<file path="src/rtl/mips_pkg.sv">
// Shared encodings for the multicycle MIPS control unit: states, opcodes,
// datapath mux selects and the bundled control-word type.
package mips_pkg;

  typedef enum logic [3:0] {
    StFetch   = 4'd0,
    StDecode  = 4'd1,
    StMemAdr  = 4'd2,
    StMemRd   = 4'd3,
    StMemWb   = 4'd4,
    StMemWr   = 4'd5,
    StExec    = 4'd6,
    StAluWb   = 4'd7,
    StBranch  = 4'd8,
    StAddiEx  = 4'd9,
    StAddiWb  = 4'd10,
    StJump    = 4'd11
  } state_e;

  localparam logic [5:0] OpRType = 6'h00;
  localparam logic [5:0] OpAddi  = 6'h08;
  localparam logic [5:0] OpBeq   = 6'h04;
  localparam logic [5:0] OpBne   = 6'h05;
  localparam logic [5:0] OpLw    = 6'h23;
  localparam logic [5:0] OpSw    = 6'h2B;
  localparam logic [5:0] OpJ     = 6'h02;

  localparam logic [1:0] AluAdd   = 2'b00;
  localparam logic [1:0] AluSub   = 2'b01;
  localparam logic [1:0] AluFunct = 2'b10;

  localparam logic [1:0] SrcBReg   = 2'b00;
  localparam logic [1:0] SrcBFour  = 2'b01;
  localparam logic [1:0] SrcBImm   = 2'b10;
  localparam logic [1:0] SrcBImmSh = 2'b11;

  localparam logic [1:0] PcAlu    = 2'b00;
  localparam logic [1:0] PcAluOut = 2'b01;
  localparam logic [1:0] PcJump   = 2'b10;

  typedef struct packed {
    logic       pc_write;
    logic       pc_write_beq;
    logic       pc_write_bne;
    logic       iord;
    logic       mem_read;
    logic       mem_write;
    logic       ir_write;
    logic       mem_to_reg;
    logic       reg_dest;
    logic       reg_write;
    logic       alu_src_a;
    logic [1:0] alu_src_b;
    logic [1:0] alu_op;
    logic [1:0] pc_src;
    logic       illegal_op;
    logic       mem_fault;
  } ctrl_t;

  function automatic logic op_legal(input logic [5:0] op, input logic bne_en);
    case (op)
      OpRType, OpAddi, OpBeq, OpLw, OpSw, OpJ: op_legal = 1'b1;
      OpBne:                                   op_legal = bne_en;
      default:                                 op_legal = 1'b0;
    endcase
  endfunction

endpackage

</file>
<file path="src/rtl/mem_wait_timer.sv">
// Wait-cycle counter for memory states; restarts from zero whenever the FSM
// is not holding in a memory state, so every state entry starts a fresh count.
module mem_wait_timer #(
  parameter int unsigned TIMEOUT = 15
) (
  input  logic clk,
  input  logic rst_n,
  input  logic hold,
  output logic timeout
);

  localparam logic [7:0] Limit = 8'(TIMEOUT);

  logic [7:0] count_q, count_d;

  assign count_d = hold ? count_q + 8'd1 : 8'd0;
  assign timeout = (count_q == Limit);

  always_ff @(posedge clk or negedge rst_n) begin
    if (!rst_n) begin
      count_q <= 8'd0;
    end else begin
      count_q <= count_d;
    end
  end

endmodule

</file>
<file path="src/rtl/multicycle_control.sv">
// Multicycle MIPS control FSM: one state register, combinational next-state and
// control-word decode, plus a memory wait timer that aborts stalled accesses.
module multicycle_control
  import mips_pkg::*;
#(
  parameter int unsigned MEM_HANDSHAKE = 1,
  parameter int unsigned MEM_TIMEOUT   = 15,
  parameter int unsigned ENABLE_BNE    = 1
) (
  input  logic       clk,
  input  logic       rst_n,
  input  logic [5:0] opcode,
  input  logic       mem_ready,
  output logic       pc_write,
  output logic       pc_write_beq,
  output logic       pc_write_bne,
  output logic       iord,
  output logic       mem_read,
  output logic       mem_write,
  output logic       ir_write,
  output logic       mem_to_reg,
  output logic       reg_dest,
  output logic       reg_write,
  output logic       alu_src_a,
  output logic [1:0] alu_src_b,
  output logic [1:0] alu_op,
  output logic [1:0] pc_src,
  output logic [3:0] state,
  output logic       illegal_op,
  output logic       mem_fault
);

  state_e state_q, state_d;
  ctrl_t  ctrl;
  logic   mem_state, mem_done, timeout, hold, bne_en;

  assign bne_en    = (ENABLE_BNE != 0);
  assign mem_state = state_q inside {StFetch, StMemRd, StMemWr};
  assign mem_done  = (MEM_HANDSHAKE == 0) || mem_ready;
  // mem_done wins over timeout so a late-but-in-time access still completes.
  assign hold      = mem_state && !mem_done && !timeout;

  mem_wait_timer #(
    .TIMEOUT(MEM_TIMEOUT)
  ) u_mem_wait_timer (
    .clk    (clk),
    .rst_n  (rst_n),
    .hold   (hold),
    .timeout(timeout)
  );

  always_ff @(posedge clk or negedge rst_n) begin
    if (!rst_n) begin
      state_q <= StFetch;
    end else begin
      state_q <= state_d;
    end
  end

  always_comb begin
    state_d = state_q;
    case (state_q)
      StFetch: begin
        if (mem_done) state_d = StDecode;
      end
      StDecode: begin
        case (opcode)
          OpLw, OpSw: state_d = StMemAdr;
          OpRType:    state_d = StExec;
          OpBeq:      state_d = StBranch;
          OpBne:      state_d = bne_en ? StBranch : StFetch;
          OpAddi:     state_d = StAddiEx;
          OpJ:        state_d = StJump;
          default:    state_d = StFetch;
        endcase
      end
      StMemAdr: state_d = (opcode == OpLw) ? StMemRd : StMemWr;
      StMemRd: begin
        if (mem_done)     state_d = StMemWb;
        else if (timeout) state_d = StFetch;
      end
      StMemWr: begin
        if (mem_done || timeout) state_d = StFetch;
      end
      StExec:   state_d = StAluWb;
      StAddiEx: state_d = StAddiWb;
      default:  state_d = StFetch;
    endcase
  end

  always_comb begin
    ctrl = '0;
    case (state_q)
      StFetch: begin
        ctrl.mem_read  = 1'b1;
        ctrl.alu_src_b = SrcBFour;
        ctrl.ir_write  = mem_done;
        ctrl.pc_write  = mem_done;
      end
      StDecode: begin
        ctrl.alu_src_b  = SrcBImmSh;
        ctrl.illegal_op = !op_legal(opcode, bne_en);
      end
      StMemAdr, StAddiEx: begin
        ctrl.alu_src_a = 1'b1;
        ctrl.alu_src_b = SrcBImm;
      end
      StMemRd: begin
        ctrl.mem_read = 1'b1;
        ctrl.iord     = 1'b1;
      end
      StMemWr: begin
        ctrl.mem_write = 1'b1;
        ctrl.iord      = 1'b1;
      end
      StMemWb: begin
        ctrl.reg_write  = 1'b1;
        ctrl.mem_to_reg = 1'b1;
      end
      StExec: begin
        ctrl.alu_src_a = 1'b1;
        ctrl.alu_op    = AluFunct;
      end
      StAluWb: begin
        ctrl.reg_write = 1'b1;
        ctrl.reg_dest  = 1'b1;
      end
      StAddiWb: ctrl.reg_write = 1'b1;
      StBranch: begin
        ctrl.alu_src_a    = 1'b1;
        ctrl.alu_op       = AluSub;
        ctrl.pc_src       = PcAluOut;
        ctrl.pc_write_beq = (opcode == OpBeq);
        ctrl.pc_write_bne = (opcode == OpBne) && bne_en;
      end
      StJump: begin
        ctrl.pc_write = 1'b1;
        ctrl.pc_src   = PcJump;
      end
      default: ctrl = '0;
    endcase
    ctrl.mem_fault = mem_state && !mem_done && timeout;
    // Nothing may strobe while reset is held, even mid-instruction.
    if (!rst_n) ctrl = '0;
  end

  assign pc_write     = ctrl.pc_write;
  assign pc_write_beq = ctrl.pc_write_beq;
  assign pc_write_bne = ctrl.pc_write_bne;
  assign iord         = ctrl.iord;
  assign mem_read     = ctrl.mem_read;
  assign mem_write    = ctrl.mem_write;
  assign ir_write     = ctrl.ir_write;
  assign mem_to_reg   = ctrl.mem_to_reg;
  assign reg_dest     = ctrl.reg_dest;
  assign reg_write    = ctrl.reg_write;
  assign alu_src_a    = ctrl.alu_src_a;
  assign alu_src_b    = ctrl.alu_src_b;
  assign alu_op       = ctrl.alu_op;
  assign pc_src       = ctrl.pc_src;
  assign illegal_op   = ctrl.illegal_op;
  assign mem_fault    = ctrl.mem_fault;
  assign state        = state_q;

endmodule

</file>
<file path="config.mk">
export PLATFORM = ihp-sg13g2
export DESIGN_NAME = multicycle_control
export DESIGN_NICKNAME = d
export VERILOG_FILES = /design/src/rtl/mips_pkg.sv /design/src/rtl/mem_wait_timer.sv /design/src/rtl/multicycle_control.sv
export SDC_FILE = /design/constraint.sdc
export NUM_CORES = 1
export LEC_CHECK = 0
export ABC_AREA = 1
export BUFFER_PORTS_ARGS = -buffer_cell sg13g2_buf_2
export CAP_MARGIN = 5
export CORE_MARGIN = 20
export CORE_UTILIZATION = 30
export CTS_CLUSTER_DIAMETER = 50
export DETAILED_ROUTE_END_ITERATION = 6
export PLACE_DENSITY = 0.61
export SETUP_SLACK_MARGIN = 0.2
export SKIP_LAST_GASP = 1
export SLEW_MARGIN = 10
export SYNTH_ARGS = -nofsm -noshare
export SYNTH_HDL_FRONTEND = slang
export SYNTH_HIERARCHICAL = 1
export SYNTH_SLANG_ARGS = --single-unit
</file>
<file path="constraint.sdc">
create_clock -name clk -period 1.34 [get_ports clk]
set_input_delay 0.067 -clock clk [delete_from_list [all_inputs] [get_ports clk]]
set_output_delay 0.067 -clock clk [all_outputs]
set_load 0.01 [all_outputs]
</file>
==> results of run 1 <==
[final cells by class]
type / count / area, um2 / share of cell area
inverter: 23 / 140 / 0.0637
timing repair buffer: 50 / 426 / 0.195
clock buffer: 3 / 43.5 / 0.0199
sequential: 12 / 599 / 0.273
multi-input combinational: 106 / 983 / 0.449
[kinds of logic (layout without fill, tap and decap cells)]
| family | count (synthesis) | after routing | share of synthesized area |
|---|---|---|---|
| compound gates | 7 | 7 | 0.0381 |
| flops | 12 | 12 | 0.353 |
| buf+inv | 24 | 76 | 0.0860 |
| simple gates | 99 | 99 | 0.523 |
[what timing repair did]
item                       in CTS  in global routing
resized for setup               7                 13
pin swaps                       5                  7
setup endpoints to repair      12                 18
setup buffers                  14                  4
[cells in the final DEF (no fill, tap or decap), types with 2 or more instances in the layout]
master	n
nor2b_1	3
nand2b_2	2
a21oi_1	5
dfrbpq_1	6
buf_2	35
nand2b_1	2
nand4_1	4
inv_2	2
o21ai_1	2
nor2_1	26
nor3_2	6
nand2_2	6
dfrbpq_2	6
buf_4	3
nand2_1	21
nand3_1	10
buf_1	15
inv_1	19
nor2_2	7
nor3_1	7
inv_4	2
[routing by layer]
layer	track usage	up-vias
Metal1	-	570
Metal2	0.115	463
Metal3	0.0645	16
Metal4	0	0
Metal5	0	-
[flip-flops by register name (all words and copies together) (netlist names)]
name / cells
u_mem_wait_timer/count_q: 8
state: 4
[where the power goes]
part / switching, mW / internal (mW) / total, mW
Clock: 0.0726 / 0.0823 / 0.155
Sequential: 0.0609 / 0.581 / 0.642
Combinational: 0.302 / 0.191 / 0.493
Total: 0.435 / 0.854 / 1.29
[path summary, 6_finish.rpt]
| kind | start | to | slack [ns] | cells past startpoint |
|---|---|---|---|---|
| max in group asynchronous | rst_n | u_mem_wait_timer/count_q[3] | 0.93 | 2 |
| min reg2reg | u_mem_wait_timer/count_q[3] | u_mem_wait_timer/count_q[3] | 0.32 | 2 |
| min | rst_n | state[2] | 0.15 | 1 |
| max reg2reg | u_mem_wait_timer/count_q[0] | u_mem_wait_timer/count_q[4] | 0.15 | 11 |
| min in group clk | mem_ready | state[2] | 0.19 | 4 |
| max | u_mem_wait_timer/count_q[0] | mem_fault | 0.14 | 8 |
[worst max-delay path, stage by stage, from the launching register on]
cell      delay, ns
dfrbpq_2       0.20
nand3_1        0.10
buf_1          0.10
nor2_2         0.07
inv_2          0.05
nor4_2         0.13
inv_1          0.07
nor3_1         0.13
buf_2          0.12
==> metrics.txt, run 1 <==
Chip Width 115 um; cell taking the most area after synthesis dfrbpq_1; CTS tree built; Die Area 13100 um2; syn_area_per_cell 11.7 um2; DP Wirelength 3.14 mm; Final Wtd Congestion 0.523; synth top area cells dfrbpq_1, nor2_1, nand2_1; Inserted Clock Buffers 3; number of diodes 0; pwr/cell area 588 nW/um2; # Max-Cap Violations 0; fill count 354; wire length on Metal2 2.42 mm; Clock transition at path regs 0.04 ns; total design power 1.29 mW; Layout Cells excl Fill 194; unrepaired setup endpoints after global routing yes; Clock Latency Late Sink 0.17 ns; Vias/cell 5.41; critical path launch point type flip-flop; CTS Sinks 12; Yosys reg bits 12; initial drt markers 31; slew of the pin with the lowest slew margin 0.193 ns; Core Area 5310 um2; Hold Buf Count CTS 0; DR WL Metal3 1.54 mm; Tmin final 1.20 ns; # placed instances 173; worst clock skew 0.000778 ns; num rows 19; largest net degree at the start of global routing 9; Yosys top cell area share 0.353; P&R area growth vs syn 31.4%; outcome finished clean; first-pass GRT wire length 6.19 mm; initial core utilization 0.314; TAP cells 0; IO Port Bufs 31; Max clock buf depth 2; Main synth FF type dfrbpq_1; IO Count 32; GRT overflow 0; pre-CTS setup slack 0.0455 ns; Cells after Synth 142; final setup fails 0; syn nets 151; count leader, synth nor2_1; Hold Vio Cnt, Final 0; vias in the first global route 1045; Crit. End Element primary output; Synth cell types 21; initial antenna violation count 0; Leak 202 nW; Final Core Density 0.413; via count 1049; H-tree levels 1; Finished Cell Area 2190 um2; drc violations 0; clock root cell buf_4; Post-Route WL 4.04 mm; worst hold slack 0.150 ns; Pins Over Slew Limit 0; f_max 0.833 GHz; Worst slew margin 0.923; All-Layer GR Usage 0.0432; chip height 115 um; Setup WS post-layout 0.139 ns; Critical Path RT 1.27 ns; TNS Setup 0 ns; Post-DP Area 1950 um2; DRT Pass-1 Iters 4; WL per Instance 20.8 um; WS Path Type flip-flop to primary output; Worst Path Arrival 1.13 ns; worst hold path class primary input to async pin; Peak supply drop 2.11 mV; final worst-path cycle share 0.896; yosys warns 4; WL Metal4 86 um; fraction of layout cells with a size suffix above 1 0.366; max-fanout violation count 0; Top Metal Used Metal4; Post-synth top cells nor2_1, nand2_1, inv_1; worst-path fanout max 4; ANT nets after route 0; Mapped Area 1670 um2; Nets 205; sequential share of the synthesized area 0.353
No activity file was read; power rests on OpenSTA's default activity.
==> run 2, diff against run 1 <==
--- a/config.mk
+++ b/config.mk
@@ -9,10 +9,10 @@
 export BUFFER_PORTS_ARGS = -buffer_cell sg13g2_buf_2
 export CAP_MARGIN = 5
 export CORE_MARGIN = 20
-export CORE_UTILIZATION = 30
+export CORE_UTILIZATION = 25
 export CTS_CLUSTER_DIAMETER = 50
 export DETAILED_ROUTE_END_ITERATION = 6
-export PLACE_DENSITY = 0.61
+export PLACE_DENSITY = 0.54
 export SETUP_SLACK_MARGIN = 0.2
 export SKIP_LAST_GASP = 1
 export SLEW_MARGIN = 10
==> metrics.txt, run 2 (synthesis gave the netlist of run 1 again) <==
Hold Vio Cnt, Final 0; Finished Cell Area 2240 um2; DP Wirelength 3.15 mm; critical path launch point type flip-flop; Final Wtd Congestion 0.579; FF-to-FF setup slack 0.26 ns; All-Layer GR Usage 0.0360; ANT nets after route 0; clock root cell buf_4; Peak supply drop 4.17 mV; max-fanout violation count 0; CTS tree built; Final Core Density 0.365; # Max-Cap Violations 0; initial antenna violation count 0; CP Launch Point u_mem_wait_timer/count_q[0]; pwr/cell area 617 nW/um2; P&R area growth vs syn 34.3%; chip height 122 um; # placed instances 175; most frequent cells in the layout buf_2, nor2_1, nand2_1, buf_1, inv_1; IO Count 32; worst r2r dst state[0]; Top reg by flops u_mem_wait_timer/count_q; Leak 248 nW; final worst-path cycle share 0.827; largest net degree at the start of global routing 9; Tmin final 1.11 ns; worst-path fanout max 3; GRT overflow 0; final setup fails 0; max FFs per register 8; drc violations 0; WL per Instance 20.2 um; fill count 435; vias in the first global route 1055; Post-Route WL 3.97 mm; unrepaired setup endpoints after global routing yes; initial core utilization 0.272; H-tree levels 1; Layout Cells excl Fill 196; Critical Path RT 1.27 ns; worst hold slack 0.138 ns; Hold Buf Count CTS 0; crit path to mem_fault; R2R cell count 9; TNS Setup 0 ns; number of diodes 0; Worst Path Arrival 1.04 ns; Chip Width 122 um; Clock Latency Late Sink 0.17 ns; DRT Pass-1 Iters 4; Nets 207; Inserted Clock Buffers 3; worst hold path class primary input to async pin; Max clock buf depth 2; TAP cells 0; IO Port Bufs 31; Vias/cell 5.27; Core Area 6130 um2; fraction of layout cells with a size suffix above 1 0.367; Die Area 14800 um2; CTS Sinks 12; commonest non-fill, non-tap cell in the layout buf_2; first-pass GRT wire length 5.88 mm; Post-DP Area 1960 um2; Clock transition at path regs 0.04 ns; Pins Over Slew Limit 0; Crit. End Element primary output; f_max 0.903 GHz; WS Path Type flip-flop to primary output; num rows 20; FF-to-FF Start u_mem_wait_timer/count_q[0]; via count 1032; slew of the pin with the lowest slew margin 0.256 ns; Worst slew margin 0.898; worst clock skew 0.00348 ns; initial drt markers 28; outcome finished clean
[run 2: how the worst min path moves through the flow]
stage                                      from                     endpoint
finish                                    rst_n                     state[3]
global route                              rst_n                     state[3]
CTS                                       rst_n                     state[3]
detailed placement  u_mem_wait_timer/count_q[0]  u_mem_wait_timer/count_q[0]
global placement    u_mem_wait_timer/count_q[0]  u_mem_wait_timer/count_q[0]
floorplan                                 rst_n                     state[0]
[run 2: area by class of cell]
| type | count | area, um2 | area share |
|---|---|---|---|
| Inverter | 23 | 147 | 0.0656 |
| Multi-Input combinational cell | 106 | 998 | 0.446 |
| Sequential cell | 12 | 601 | 0.268 |
| Timing Repair Buffer | 52 | 450 | 0.201 |
| Clock buffer | 3 | 43.5 | 0.0194 |
[run 2: layer usage]
metal	GRT usage	vias up	routed length [um]
Metal1	-	571	-
Metal2	0.0731	455	1870
Metal3	0.0705	6	2080
Metal4	0	0	18
Metal5	0	-	0
[run 2: worst max-delay path, cell delays in order, from the launching register on]
cell and delay (ns):
dfrbpq_2 0.20, nand3_1 0.12, nor2_2 0.11, inv_2 0.05
nor4_2 0.16, inv_1 0.07, nor3_2 0.07, buf_2 0.10
[run 2: stage by stage]
step                      total power [mW]  setup WS [ns]
after detailed placement              1.10         0.0892
final                                 1.38          0.232
after CTS                             1.27          0.163
after floorplan                      0.922          0.258
after global routing                  1.46          0.163
after global placement                1.11          0.139
[run 2: where the power goes]
part	switching, mW	internal (mW)
clock network	0.0704	0.0823
logic	0.347	0.250
registers	0.0507	0.581
[run 2: timing repair]
action / CTS / global route
gates cloned: 0 / 0
gates resized for setup: 7 / 16
setup buffers: 1 / 17
hold endpoints to repair: 0 / 0
pin swaps: 1 / 11
setup endpoints to repair: 18 / 18
==> run 3, diff against run 2 <==
--- a/config.mk
+++ b/config.mk
@@ -5,14 +5,14 @@
 export SDC_FILE = /design/constraint.sdc
 export NUM_CORES = 1
 export LEC_CHECK = 0
-export ABC_AREA = 1
+export ABC_AREA = 0
 export BUFFER_PORTS_ARGS = -buffer_cell sg13g2_buf_2
 export CAP_MARGIN = 5
 export CORE_MARGIN = 20
 export CORE_UTILIZATION = 25
 export CTS_CLUSTER_DIAMETER = 50
 export DETAILED_ROUTE_END_ITERATION = 6
-export PLACE_DENSITY = 0.54
+export PLACE_DENSITY = 0.55
 export SETUP_SLACK_MARGIN = 0.2
 export SKIP_LAST_GASP = 1
 export SLEW_MARGIN = 10
==> constraint.sdc (replaced) <==
create_clock -name clk -period 1 [get_ports clk]
set_input_delay 0.05 -clock clk [delete_from_list [all_inputs] [get_ports clk]]
set_output_delay 0.05 -clock clk [all_outputs]
set_load 0.01 [all_outputs]
==> metrics.txt, run 3 <==
Final Core Density 0.423; failing checks setup timing; initial antenna violation count 0; xor-xnor portion of the synthesized cell area 0.0576; DP Wirelength 3.61 mm; Nets 228; number of diodes 0; max FFs per register 8; R2R cell count 8; most used cell along the critical path buf_1; WS Path Type flip-flop to flip-flop; GRT Metal2 Usage 0.111; multiplexer share of the synthesized area 0; commonest non-fill, non-tap cell in the layout buf_1; Worst path max stage delay 0.19 ns; combinational family with the most area after synthesis simple AND/OR/NAND/NOR gates; first-pass GRT wire length 7.59 mm; initial core utilization 0.266; CP max-delay cell dfrbpq_2; WL per Instance 24.1 um; Hold Buf Count CTS 0; fill count 442; Top reg by flops u_mem_wait_timer/count_q; most frequent cells in the layout buf_1, buf_2, nor2_2; Yosys reg bits 12; yosys warns 4; sw frac 0.310; Worst slew margin 0.902; Setup WS post-layout -0.0341 ns; Crit. End Element flip-flop; IO Port Bufs 31; Clock transition at path regs 0.05 ns; CTS tree built; simple-gate share of the synthesized area 0.428; sequential share of the synthesized area 0.333; Core Area 6630 um2; final worst-path cycle share 1.03; CTS Sinks 12; IO Count 32; initial drt markers 143; Pins Over Slew Limit 0; Vias/cell 5.59; GRT overflow 0; fraction of layout cells with a size suffix above 1 0.486; Logic pwr share 0.463; P&R area growth vs syn 58.7%; All-Layer GR Usage 0.0437; DRT Pass-1 Iters 4; max-fanout violation count 0; part of the power in registers 0.412; vias in the first global route 1202; Mapped Area 1770 um2; Die Area 15400 um2; final setup fails 3; Metal3 GRT Util 0.0688; TAP cells 0; syn_area_per_cell 13.2 um2; drc violations 0; Compound-Gate Fraction of Synth Area 0.117; cell taking the most area after synthesis dfrbpq_1; net switching power 0.585 mW; ANT nets after route 0; crit-path cells nor4_2 > nor2b_2 > buf_1 > buf_1 > nor2_1 > a21oi_1 > nand2b_1 > nand3_1; # Max-Cap Violations 0; num rows 21; pwr/cell area 674 nW/um2; Clock Latency Late Sink 0.17 ns; internal power 1.30 mW; Most Crowded Layer GR Metal2; worst r2r dst state[1]; TNS Setup -0.0665 ns; Leak 254 nW; Peak supply drop 4.70 mV; Final Wtd Congestion 0.523; Cells after Synth 134; Chip Width 124 um; Post-Route WL 5.26 mm; Clock power frac 0.125; worst hold path class primary input to async pin; Main synth FF type dfrbpq_1; slew of the pin with the lowest slew margin 0.245 ns; Post-synth top cells nor2_1, nand2_1, dfrbpq_1; worst-path fanout max 2; Worst Path Arrival 1.08 ns; worst clock skew 0.00243 ns; count leader, synth nor2_1; Critical Path RT 1.05 ns; clock root cell buf_4; chip height 124 um; Max clock buf depth 2; Yosys top cell area share 0.333; critical path launch point type flip-flop; f_max 0.967 GHz; synth top area cells dfrbpq_1, nor2_1, nand2_1; Synth cell types 32; via count 1218; Inserted Clock Buffers 3; outcome finished with violations; syn nets 143; unrepaired setup endpoints after global routing yes; FF-to-FF setup slack -0.03 ns; Hold Vio Cnt, Final 0; largest net degree at the start of global routing 9; Tmin final 1.03 ns; H-tree levels 1; Metal4 GRT Util 0; FF-to-FF Start u_mem_wait_timer/count_q[6]
-- run 3: changes by cell type in the layout (fill, tap and decap cells not counted), moves of 5 or more --
cell     delta
inv_1      -18
nor2_1     -14
o21ai_1     +7
nand2_1    -14
nor3_1      -5
buf_2       +7
buf_1      +20
a21oi_2     +6
-- run 3: cells by family (layout without fill, tap and decap cells) --
| family | count (synthesis) | after routing |
|---|---|---|
| AOI/OAI and AO/OA | 22 | 22 |
| buffers and inverters | 11 | 95 |
| xor gates and xnor gates | 7 | 7 |
| and+or+nand+nor | 82 | 82 |
| DFF | 12 | 12 |
-- run 3: power by group through the flow --
stage / clock (mW) / combinational, mW / sequential [mW]
final: 0.235 / 0.874 / 0.778
after global routing: 0.260 / 0.955 / 0.783
after CTS: 0.240 / 0.762 / 0.776
after detailed placement: 0 / 0.549 / 0.795
after global placement: 0 / 0.554 / 0.796
after floorplan: 0 / 0.375 / 0.793
-- run 3: repair_timing --
action,CTS,global route
pin swaps,17,14
resized for setup,42,22
endpoints found under the setup margin,30,31
setup buffers,28,9
-- run 3: how the worst max path moves through the flow --
stage                                 from        end  cells after the start
2_1_floorplan  u_mem_wait_timer/count_q[1]   state[2]                      6
3_3_place_gp   u_mem_wait_timer/count_q[6]   state[1]                      6
3_5_place_dp   u_mem_wait_timer/count_q[6]   state[1]                      6
4_1_cts        u_mem_wait_timer/count_q[6]  mem_fault                      6
5_1_grt        u_mem_wait_timer/count_q[3]   state[2]                      8
6_report       u_mem_wait_timer/count_q[6]   state[1]                      8
-- run 3: worst max-delay path: cells and delay by family, from the launching register on --
family / cells / cell delay, ns
flip-flops: 1 / 0.19
buffers and inverters: 2 / 0.14
AND/OR/NAND/NOR: 5 / 0.49
AO/OA/AOI/OAI: 1 / 0.08
-- run 3: final cells by class --
| class | count | area, um2 | area share |
|---|---|---|---|
| multi-input combinational | 111 | 1240 | 0.443 |
| timing repair buffer | 85 | 851 | 0.304 |
| sequential | 12 | 606 | 0.216 |
| inverter | 6 | 52.6 | 0.0188 |
| clock buffer | 4 | 50.8 | 0.0181 |
-- run 3: routing by layer --
| layer | wire length, um | vias to the layer above |
|---|---|---|
| Metal3 | 2140 | 33 |
| Metal4 | 202 | 0 |
| Metal5 | 0 | - |
| Metal1 | - | 637 |
| Metal2 | 2920 | 548 |
-- run 3: metrics by stage --
stage	setup slack (ns)	instance area (um2)	instances	total power, mW	hold slack (ns)
after floorplan	0.0291	1790	134	1.17	0.142
after global placement	0.0509	2130	177	1.35	0.262
after detailed placement	0.0699	2130	177	1.34	0.259
after CTS	-0.0106	2580	209	1.78	0.0765
after global routing	-0.0807	2800	218	2.00	0.0799
final	-0.0341	2800	218	1.89	0.0794
